File: src/rtl/branch_pc_unit.sv
`default_nettype none
// ============================================================================
// Module   : branch_pc_unit
// Brief    : Branch condition evaluation, branch target generation and PC
//            register with increment / direct load.
// Revision : 1.0
// ============================================================================
module branch_pc_unit #(
  parameter int DATA_W   = 32,
  parameter int OFFSET_W = 19,
  parameter logic [DATA_W-1:0] RESET_PC = '0
) (
  input  logic              clock,
  input  logic              clear,
  input  logic              start,
  input  logic [DATA_W-1:0] ir,
  input  logic [DATA_W-1:0] bus_value,
  input  logic              pc_inc,
  input  logic              pc_load,
  input  logic [DATA_W-1:0] pc_in,
  output logic [DATA_W-1:0] pc_out,
  output logic              con_out,
  output logic              busy,
  output logic              done
);

  localparam int IRF_W = OFFSET_W + 2;

  typedef enum logic [1:0] {
    S_IDLE   = 2'd0,
    S_EVAL   = 2'd1,
    S_CALC   = 2'd2,
    S_UPDATE = 2'd3
  } state_t;

  state_t            state_q,  state_d;
  logic [DATA_W-1:0] pc_q,     pc_d;
  logic [DATA_W-1:0] value_q,  value_d;
  logic [DATA_W-1:0] target_q, target_d;
  logic [IRF_W-1:0]  ir_q,     ir_d;
  logic              con_q,    con_d;
  logic              done_q,   done_d;

  logic [1:0]        w_cond;
  logic              w_cond_true;
  logic [DATA_W-1:0] w_offset;
  logic              w_unused_ir;

  // Only the condition and offset fields are kept; upper IR bits are don't-care.
  assign w_unused_ir = ^ir[DATA_W-1:IRF_W];

  assign w_cond   = ir_q[IRF_W-1:OFFSET_W];
  assign w_offset = {{(DATA_W-OFFSET_W){ir_q[OFFSET_W-1]}}, ir_q[OFFSET_W-1:0]};

  always_comb begin
    w_cond_true = 1'b0;
    case (w_cond)
      2'b00:   w_cond_true = (value_q == '0);
      2'b01:   w_cond_true = (value_q != '0);
      2'b10:   w_cond_true = ~value_q[DATA_W-1];
      default: w_cond_true = value_q[DATA_W-1];
    endcase
  end

  always_comb begin
    state_d  = state_q;
    pc_d     = pc_q;
    value_d  = value_q;
    target_d = target_q;
    ir_d     = ir_q;
    con_d    = con_q;
    done_d   = 1'b0;
    case (state_q)
      S_IDLE: begin
        // A direct load wins over a branch start, which wins over increment.
        if (pc_load) begin
          pc_d = pc_in;
        end else if (start) begin
          ir_d    = ir[IRF_W-1:0];
          value_d = bus_value;
          state_d = S_EVAL;
        end else if (pc_inc) begin
          pc_d = pc_q + 1'b1;
        end
      end
      S_EVAL: begin
        con_d   = w_cond_true;
        state_d = S_CALC;
      end
      S_CALC: begin
        target_d = pc_q + w_offset;
        state_d  = S_UPDATE;
      end
      default: begin
        if (con_q) pc_d = target_q;
        done_d  = 1'b1;
        state_d = S_IDLE;
      end
    endcase
  end

  always_ff @(posedge clock or posedge clear) begin
    if (clear) begin
      state_q  <= S_IDLE;
      pc_q     <= RESET_PC;
      value_q  <= '0;
      target_q <= '0;
      ir_q     <= '0;
      con_q    <= 1'b0;
      done_q   <= 1'b0;
    end else begin
      state_q  <= state_d;
      pc_q     <= pc_d;
      value_q  <= value_d;
      target_q <= target_d;
      ir_q     <= ir_d;
      con_q    <= con_d;
      done_q   <= done_d;
    end
  end

  assign pc_out  = pc_q;
  assign con_out = con_q;
  assign busy    = (state_q != S_IDLE);
  assign done    = done_q;

endmodule
`default_nettype wire

File: config.mk
export PLATFORM = asap7
export DESIGN_NAME = branch_pc_unit
export DESIGN_NICKNAME = d
export VERILOG_FILES = /design/src/rtl/branch_pc_unit.sv
export SDC_FILE = /design/constraint.sdc
export NUM_CORES = 1
export LEC_CHECK = 0
export ABC_AREA = 1
export BUFFER_PORTS_ARGS = -buffer_cell BUFx2_ASAP7_75t_R
export CAP_MARGIN = 20
export CORE_ASPECT_RATIO = 0.6
export CORE_MARGIN = 3
export CORE_UTILIZATION = 59
export CORNER = TC
export DETAILED_ROUTE_END_ITERATION = 10
export GPL_ROUTABILITY_DRIVEN = 0
export GPL_TIMING_DRIVEN = 0
export MAX_ROUTING_LAYER = M5
export PLACE_DENSITY = 0.86
export SLEW_MARGIN = 15
export SYNTH_ARGS = -nofsm -noshare
export SYNTH_HDL_FRONTEND = slang
export SYNTH_SLANG_ARGS = --single-unit
File: constraint.sdc
# times in ps, capacitances in fF
create_clock -name clock -period 620 [get_ports clock]
set_input_delay 31 -clock clock [delete_from_list [all_inputs] [get_ports clock]]
set_output_delay 31 -clock clock [all_outputs]
set_load 3 [all_outputs]
==> results of run 1 <==
-- routing by layer --
metal | GRT usage | vias up | part of all wire
M7 | - | - | 0
M6 | - | 0 | 0
M5 | 0.0245 | 0 | 0.032
M4 | 0.0477 | 125 | 0.18
M3 | 0.191 | 1156 | 0.45
M2 | 0.245 | 6673 | 0.34
M1 | - | 4598 | -
-- how the worst max path moves through the flow --
| stage | end | cells after the start | slack [ps] | startpoint |
|---|---|---|---|---|
| floorplan | con_out | 1 | 264 | clear |
| global placement | ir_q[0] | 2 | 149 | clear |
| detailed placement | target_q[30] | 12 | 248 | pc_out[1] |
| CTS | target_q[30] | 11 | 246 | ir_q[0] |
| global route | target_q[18] | 10 | 231 | ir_q[0] |
| finish | target_q[18] | 10 | 240 | ir_q[0] |
-- worst max-delay path, stage by stage, from the launching register on --
cell	delay, ps
DFFASRHQNx1	84
NOR2x1	36
FAx1	39
INVx1	25
NAND2x1	28
NOR2x1	17
OAI21x1	31
OAI21x1	30
AOI21x1	19
XOR2x2	26
AO21x1	18
-- kinds of logic (layout without fill, tap and decap cells) --
group | count (synthesis) | after routing | synth area share
adder cells (fa/ha/maj) | 2 | 2 | 0.00225
XOR/XNOR | 86 | 86 | 0.0928
other | 1 | 121 | 0.000293
AO/OA/AOI/OAI | 380 | 380 | 0.274
AND/OR/NAND/NOR | 367 | 367 | 0.238
flip-flops | 121 | 121 | 0.307
buffers and inverters | 212 | 580 | 0.0856
-- report_power, final --
part | total [uW] | leakage [uW] | switching [uW] | internal [uW]
Clock | 261 | 0.00738 | 130 | 131
Combinational | 2010 | 0.104 | 1160 | 853
Sequential | 505 | 0.0211 | 99.0 | 406
-- cells in the mapped netlist, drive strengths merged --
master     count
OR4            2
OA211          4
XNOR2         26
FA             1
BUF           75
OA22           4
OAI21        102
NAND3          5
TIEHI          1
MAJ            1
OR2            1
AO21         115
OR3            7
AND4          11
AOI211         3
XOR2          60
NOR3           6
NOR2         174
AND2          27
AND3          18
OA21          59
INV          137
NAND2        115
AOI21         75
OAI22          5
AND5           1
AOI22         13
DFFASRHQN    121
-- stage by stage --
stage | setup slack, ps | util | instances
finish | 240 | 0.777 | 1745
global route | 231 | 0.777 | 1745
CTS | 246 | 0.774 | 1736
detailed placement | 248 | 0.687 | 1503
global placement | 149 | 0.683 | 1501
floorplan | 264 | - | 1289
-- final cells by class --
class / instances / area (um^2) / share of cell area
plain buffers: 75 / 6.55 / 0.0347
clock buffers: 17 / 3.37 / 0.0178
clock inverters: 15 / 3.19 / 0.0169
inverters: 137 / 6.27 / 0.0332
multi-input cells: 835 / 90.6 / 0.480
flip-flops and latches: 121 / 45.9 / 0.243
well taps: 88 / 2.57 / 0.0136
tie cells: 121 / 5.29 / 0.0280
repair buffers: 336 / 25.2 / 0.134
-- repair_timing --
action	CTS	global route
setup endpoints to repair	0	0
hold buffers	201	9
hold endpoints to repair	109	9
gates resized for setup	0	0
-- registers in the layout, summed over array words and instances (netlist names) --
signal and cells:
pc_out 32, target_q 32, value_q 32, ir_q 21
state_q 2, con_out 1, done 1
==> summary.txt, run 1 <==
Floorplanning
  – I/O pin total: 136
  – Area of the die: 486 um^2
  – Core ar.: 243 um^2
  – Die Span Y: 18.3 um
  – Initial Utilization: 0.614
  – Row cnt: 44
  – Die X: 26.5 um

Detailed routing
  – Via count: 12,600
  – DRT iter0 DRCs: 275
  – DRT Wirelength: 4250 um
  – M3 wire length: 1910 um
  – Routed wl M4: 770 um
  – Wire length per cell: 2.44 um
  – Detail Route Antenna Nets: 0
  – Vias per cell: 7.19
  – DRT M2 WL: 1440 um
  – Initial DRT Pass Iterations: 4
  – DRC viols: 0

Setup path
  – CP Launch Type: register
  – WP data required: 686 ps
  – Crit Reg-Reg Startpoint: ir_q[0]
  – Worst r2r dst: target_q[18]
  – R2R depth: 10
  – R2R setup slack: 240 ps
  – Critical path class: register to register
  – CP Capture Type: register
  – Arrival time at the worst endpoint: 446 ps
  – Crit Path Max Fanout: 4

Logic synthesis
  – Number of cells produced by synthesis: 1,169
  – Leading area contributor after synthesis: DFFASRHQNx1
  – Post-synth top area share: 0.307
  – Cell area after synthesis: 149 um^2
  – Yosys cell types: 42
  – Seq cells post-synth: 121
  – Main area contributors after synthesis: DFFASRHQNx1 (31%), NOR2x1 (9.3%), OAI21x1 (8.0%), AO21x1 (6.7%), XOR2x2 (6.1%)
  – Sequential area share after synthesis: 0.307
  – Yosys warning total: 1
  – Syn Area/Cell: 0.128 um^2

Power and ir drop
  – Power per standard cell area: 14,700 mW/mm^2
  – Maximum VDD drop: 5.52 mV
  – Power, Total: 2780 uW
  – Leakage power: 0.132 uW

Final layout
  – Ant diodes: 0
  – Finished Cell Area: 189 um^2
  – FILL cells: 1,133
  – Most frequent cells in the layout: BUFx2 (374), NOR2x1 (159), INVx1 (122), DFFASRHQNx1 (121), TIEHIx1 (121)
  – Share of layout cells above drive strength 1: 0.403
  – Most common cell after layout, fill and taps aside: BUFx2
  – Layout area overhead: 26.6%
  – Nets: 1,746

Placed design
  – Port bufs: 124
  – Post-DP HPWL: 3290 um
  – Placed cell areas: 167 um^2

Clock tree
  – Num Clock Sinks: 121
  – CTS tree: built
  – Clock root buffer: BUFx4
  – Clock latency on the worst-skew pair: 90 ps
  – CTS Buf Count: 17
  – Clock slew at reported path FFs: 17 ps
  – Post-CTS Setup Inserts: 0
  – Clock Path Buffers: 2
  – H-tree Lvls: 4

Outcome
  – Status: complete, no violations

STA
  – Hold WS: 5.57 ps
  – Max Freq: 2630 MHz
  – Fin crit period: 380 ps
  – Slew headroom: 0.615
  – Final hold violations: 0
  – Setup TNS: 0 ps
  – Fin crit share: 0.613
  – Final slew viol count: 0
  – Setup violators final: 0
  – RSZ-0062 raised after global routing: no
  – Least-Margin Pin Slew: 123 ps
  – Skew final: 8.90 ps

Global routing
  – Number of global-route vias before repair: 11,400
  – Largest net degree at the start of global routing: 51
  – Total GRT Usage: 0.135
  – First-pass GRT wire length: 6380 um
  – Total gr overflow: 0

Worst hold path
  – Worst hold path class: input port to async pin

Flow run
  – Max-cap viol count: 0
(Power assumes the default switching activity.)
==> run 2: changes to the inputs <==
- clock period: 620 -> 350 ps (I/O delays scaled with it)
==> run 2 against run 1 <==
First-iteration DRC count fell by 2.2%. Largest cell class unchanged. Fmax increased by 9.9%. Sequential share of layout area down 0.71 points. Clock power up 77%. Via count is 4.7% higher.
==> summary.txt, run 2 (synthesis gave the netlist of run 1 again) <==
STA
  – Fin crit share: 0.988
  – Skew final: 8.42 ps
  – Final slew viol count: 0
  – Least-Margin Pin Slew: 122 ps
  – Setup TNS: 0 ps
  – Setup violators final: 0
  – RSZ-0062 raised after global routing: yes
  – Final hold violations: 0
  – Slew headroom: 0.620
  – Max Freq: 2890 MHz
  – Fin crit period: 346 ps

Floorplanning
  – Area of the die: 486 um^2
  – Row cnt: 44
  – Initial Utilization: 0.614
  – Core ar.: 243 um^2
  – Die Span Y: 18.3 um
  – Die X: 26.5 um
  – I/O pin total: 136

Power and ir drop
  – Power per standard cell area: 25,600 mW/mm^2
  – Maximum VDD drop: 9.85 mV
  – Leakage power: 0.139 uW

Setup path
  – CP Launch Type: register
  – Critical-path cell list: BUFx12f, BUFx12f, XOR2x2, NAND2x1, NOR2x1, NAND2x1, NOR2x1, AOI211x1, OAI21x1, NAND2x1
  – Crit Path Max Fanout: 10
  – Critical path class: register to register
  – WP data required: 416 ps
  – Most used cell, CP: NAND2x1
  – Crit Reg-Reg Startpoint: ir_q[18]
  – CP peak stage delay: 70 ps
  – Worst r2r dst: target_q[28]
  – Buf/Inv on CP: 2
  – CP max-delay cell: DFFASRHQNx1
  – R2R setup slack: 4 ps
  – R2R depth: 10
  – CP Capture Type: register
  – Delay-heaviest family, CP: simple AND/OR/NAND/NOR gates
  – Arrival time at the worst endpoint: 412 ps

Detailed routing
  – DRT Wirelength: 4440 um
  – Detail Route Antenna Nets: 0
  – Wire length per cell: 2.44 um
  – Vias per cell: 7.23
  – DRC viols: 0
  – DRT iter0 DRCs: 269
  – Via count: 13,100
  – Initial DRT Pass Iterations: 4

Final layout
  – FILL cells: 1,058
  – Most common cell after layout, fill and taps aside: BUFx2
  – Nets: 1,820
  – Layout area overhead: 30.4%
  – Share of layout cells above drive strength 1: 0.430
  – Most frequent cells in the layout: BUFx2 (440), NOR2x1 (158), INVx1 (121), DFFASRHQNx1 (121), TIEHIx1 (121)
  – Finished Cell Area: 195 um^2
  – Ant diodes: 0
  – Non-filler instance count after layout: 1,819

Placed design
  – Inst Count DP: 1,503
  – Port bufs: 124
  – Placed cell areas: 167 um^2
  – Post-DP HPWL: 3290 um

Worst hold path
  – Hold path depth: 6
  – Worst Hold End: pc_out[1]
  – Worst hold path class: input port to register
  – Hold Startpoint: pc_in[1]

Global routing
  – Total gr overflow: 0
  – Total GRT Usage: 0.140
  – First-pass GRT wire length: 6600 um
  – Largest net degree at the start of global routing: 51
  – Number of global-route vias before repair: 11,800

Clock tree
  – CTS tree: built
  – Clock Path Buffers: 2
  – Clock root buffer: BUFx4
  – CTS Buf Count: 17
  – H-tree Lvls: 4
  – Clock slew at reported path FFs: 18 ps
  – Num Clock Sinks: 121
  – Clock latency on the worst-skew pair: 90 ps

Outcome
  – Status: complete, no violations

Flow run
  – Max-cap viol count: 0
-- run 2: worst max path at each step --
stage,from,end,slack [ps],cells past startpoint
5_1_grt,pc_out[0],target_q[18],-4,11
6_report,ir_q[18],target_q[28],4,10
3_5_place_dp,pc_out[1],target_q[30],-22,12
4_1_cts,ir_q[0],target_q[30],1,11
2_1_floorplan,clear,con_out,8,1
3_3_place_gp,clear,ir_q[0],-108,2
-- run 2: area by class of cell --
type / count / area, um^2 / area share
multi-input combinational: 835 / 90.7 / 0.466
sequential: 121 / 45.9 / 0.236
timing repair buffer: 410 / 30.7 / 0.158
buffer: 75 / 6.66 / 0.0342
inverter: 137 / 6.30 / 0.0324
tie: 121 / 5.29 / 0.0272
clock buffer: 17 / 3.37 / 0.0173
clock inverter: 15 / 3.19 / 0.0164
tap: 88 / 2.57 / 0.0132
-- run 2: stage by stage --
| step | worst slack (ps) | hold WS (ps) | utilization | total power, uW |
|---|---|---|---|---|
| 6_report | 4.06 | 3.21 | 0.801 | 4980 |
| 5_1_grt | -3.63 | 0.126 | 0.801 | 5120 |
| 4_1_cts | 1.14 | 0.124 | 0.798 | 4890 |
| 3_5_place_dp | -22.0 | 37.9 | 0.687 | 4270 |
| 3_3_place_gp | -108 | 42.1 | 0.683 | 4230 |
| 2_1_floorplan | 7.79 | 25.4 | - | 3810 |
-- run 2: timing repair --
item,4_1_cts,5_1_grt
hold buffers,275,1
pin swaps,3,3
resized for setup,4,2
endpoints found under the setup margin,9,6
setup buffers,3,5
endpoints found under the hold margin,207,1
cloned,0,0
-- run 2: layer usage --
metal / GRT usage / vias to the layer above / routed length, um
M7: - / - / 0
M6: - / 0 / 0
M5: 0.0266 / 0 / 163
M4: 0.0509 / 124 / 844
M3: 0.202 / 1298 / 2010
M2: 0.246 / 6978 / 1420
M1: - / 4748 / -
-- run 2: worst register-to-register path, delay by kind of cell (launching register included) --
family                    cells  stage delay (ps)
AOI/OAI and AO/OA             2               38
xor gates and xnor gates      1               32
buffers and inverters         2               56
DFF                           1               70
and+or+nand+nor               5              127
-- run 2: power breakdown --
| part | internal, uW | switching (uW) |
|---|---|---|
| Sequential | 719 | 173 |
| Combinational | 1540 | 2080 |
| Clock | 232 | 231 |
| Total | 2490 | 2490 |
==> run 3: changes to the inputs <==
- BUFFER_PORTS_ARGS: -buffer_cell BUFx2_ASAP7_75t_R -> not set
- CAP_MARGIN: 20 -> 0
- DONT_BUFFER_PORTS: not set -> 1
- PLACE_DENSITY: 0.86 -> 0.81
==> run 3 against run 2 <==
Count of clock-buffer cells in the layout rose by 5. Fmax down 0.28%. Critical path depth rose by 1. Clock skew shrank 2.0 ps. Largest power group unchanged.
==> summary.txt, run 3 (synthesis gave the netlist of run 1 again) <==
Outcome
  – Status: complete, no violations

Setup path
  – R2R depth: 11
  – CP Capture Type: register
  – Crit Reg-Reg Startpoint: ir_q[0]
  – Critical path class: register to register
  – CP Launch Type: register
  – Arrival time at the worst endpoint: 412 ps
  – Critical-path cell list: NOR2x2, FAx1, INVx1, NAND2x1, NOR2x1, OAI21x1, NOR2x1, OAI21x1, NAND2x1, XOR2x1, OAI21x1
  – Start point of the critical path: ir_q[0]
  – Instance count on the critical path: 11
  – Crit Path Max Fanout: 4
  – CP peak stage delay: 79 ps
  – Most used cell, CP: OAI21x1
  – WP data required: 416 ps
  – Buf/Inv on CP: 1
  – CP max-delay cell: DFFASRHQNx1
  – Delay-heaviest family, CP: simple AND/OR/NAND/NOR gates

Detailed routing
  – DRT iter0 DRCs: 315
  – Detail Route Antenna Nets: 0
  – Vias per cell: 7.16
  – DRC viols: 0
  – DRT Wirelength: 4430 um
  – DRT M2 WL: 1500 um
  – Via count: 12,800
  – Wire length per cell: 2.47 um
  – Initial DRT Pass Iterations: 4
  – Routed wl M4: 823 um
  – M3 wire length: 1910 um

Final layout
  – Most common cell after layout, fill and taps aside: BUFx2
  – Layout area overhead: 28.4%
  – Nets: 1,794
  – Ant diodes: 0
  – Share of layout cells above drive strength 1: 0.423
  – Most frequent cells in the layout: BUFx2 (416), NOR2x1 (157), DFFASRHQNx1 (121), TIEHIx1 (121), INVx1 (119)

Clock tree
  – Clock Path Buffers: 2
  – CTS Buf Count: 17
  – CTS tree: built
  – Num Clock Sinks: 121
  – Clock root buffer: BUFx4
  – Clock slew at reported path FFs: 17 ps
  – Clock latency on the worst-skew pair: 88 ps
  – H-tree Lvls: 4

Power and ir drop
  – Power per standard cell area: 26,700 mW/mm^2
  – Power, Total: 5110 uW
  – Leakage power: 0.138 uW
  – Maximum VDD drop: 11.1 mV

Worst hold path
  – Hold path depth: 5
  – Hold Startpoint: ir[19]
  – Worst hold path class: input port to register

STA
  – Fin crit period: 347 ps
  – Setup slack after layout: 3.09 ps
  – Skew final: 6.42 ps
  – Slew headroom: 0.527
  – RSZ-0062 raised after global routing: yes
  – Setup violators final: 0
  – Final slew viol count: 0
  – Final hold violations: 0
  – Least-Margin Pin Slew: 151 ps
  – Setup TNS: 0 ps
  – Max Freq: 2880 MHz
  – Fin crit share: 0.991

Placed design
  – Port bufs: 0
  – Post-DP HPWL: 3260 um
  – Place WS: -37.9 ps

Global routing
  – Total GRT Usage: 0.135
  – Largest net degree at the start of global routing: 46
  – Total gr overflow: 0
  – First-pass GRT wire length: 6310 um
  – Number of global-route vias before repair: 11,100

Floorplanning
  – Area of the die: 486 um^2
  – Die X: 26.5 um
  – Initial Utilization: 0.614
  – Row cnt: 44
  – Die Span Y: 18.3 um
  – I/O pin total: 136
  – Core ar.: 243 um^2

Flow run
  – Max-cap viol count: 0
-- run 3: final cells by class --
type                            count  area [um^2]
Tap cell                           88         2.57
Timing Repair Buffer              384         28.9
Sequential cell                   121         45.9
Clock inverter                     10         1.20
Multi-Input combinational cell    835         90.7
Tie cell                          121         5.29
Clock buffer                       22         4.23
Fill cell                        1151         51.4
Inverter                          137         6.34
Buffer                             75         6.66
-- run 3: worst paths after layout --
path	end	slack [ps]
max	target_q[30]	3
min reg2reg	target_q[3]	63
min	ir_q[19]	2
max reg2reg	target_q[30]	3
min in group asynchronous	value_q[19]	12
max in group asynchronous	ir_q[10]	285
-- run 3: layer usage --
| metal | share of wire | track usage |
|---|---|---|
| M7 | 0 | - |
| M6 | 0 | - |
| M5 | 0.043 | 0.0314 |
| M4 | 0.19 | 0.0577 |
| M3 | 0.43 | 0.179 |
| M2 | 0.34 | 0.243 |
-- run 3: stage by stage --
step                area [um^2]  hold slack (ps)   util  instances
finish                      192             2.03  0.789       1793
global route                192            -1.29  0.789       1793
CTS                         185            -34.9  0.760       1701
detailed placement          158             21.2  0.650       1379
global placement            157             25.6  0.646       1377
floorplan                   155             25.4      -       1289
-- run 3: worst reg2reg max path: cells and delay by family, from the launching register on --
kind	cells	stage delay [ps]
xor gates and xnor gates	1	29
AOI/OAI and AO/OA	3	60
adders and majority gates	1	34
DFF	1	79
buffers and inverters	1	22
and+or+nand+nor	5	104
-- run 3: power breakdown --
group          switching, uW  total, uW  internal (uW)
clock network            199        463            264
logic                   2120       3760           1650
registers                170        889            720
-- run 3: repair_timing --
action | 4_1_cts | 5_1_grt
endpoints found under the hold margin | 207 | 41
hold buffers | 285 | 90
setup endpoints to repair | 9 | 23
setup buffers | 5 | 2
pin swaps | 3 | 3
resized for setup | 4 | 6
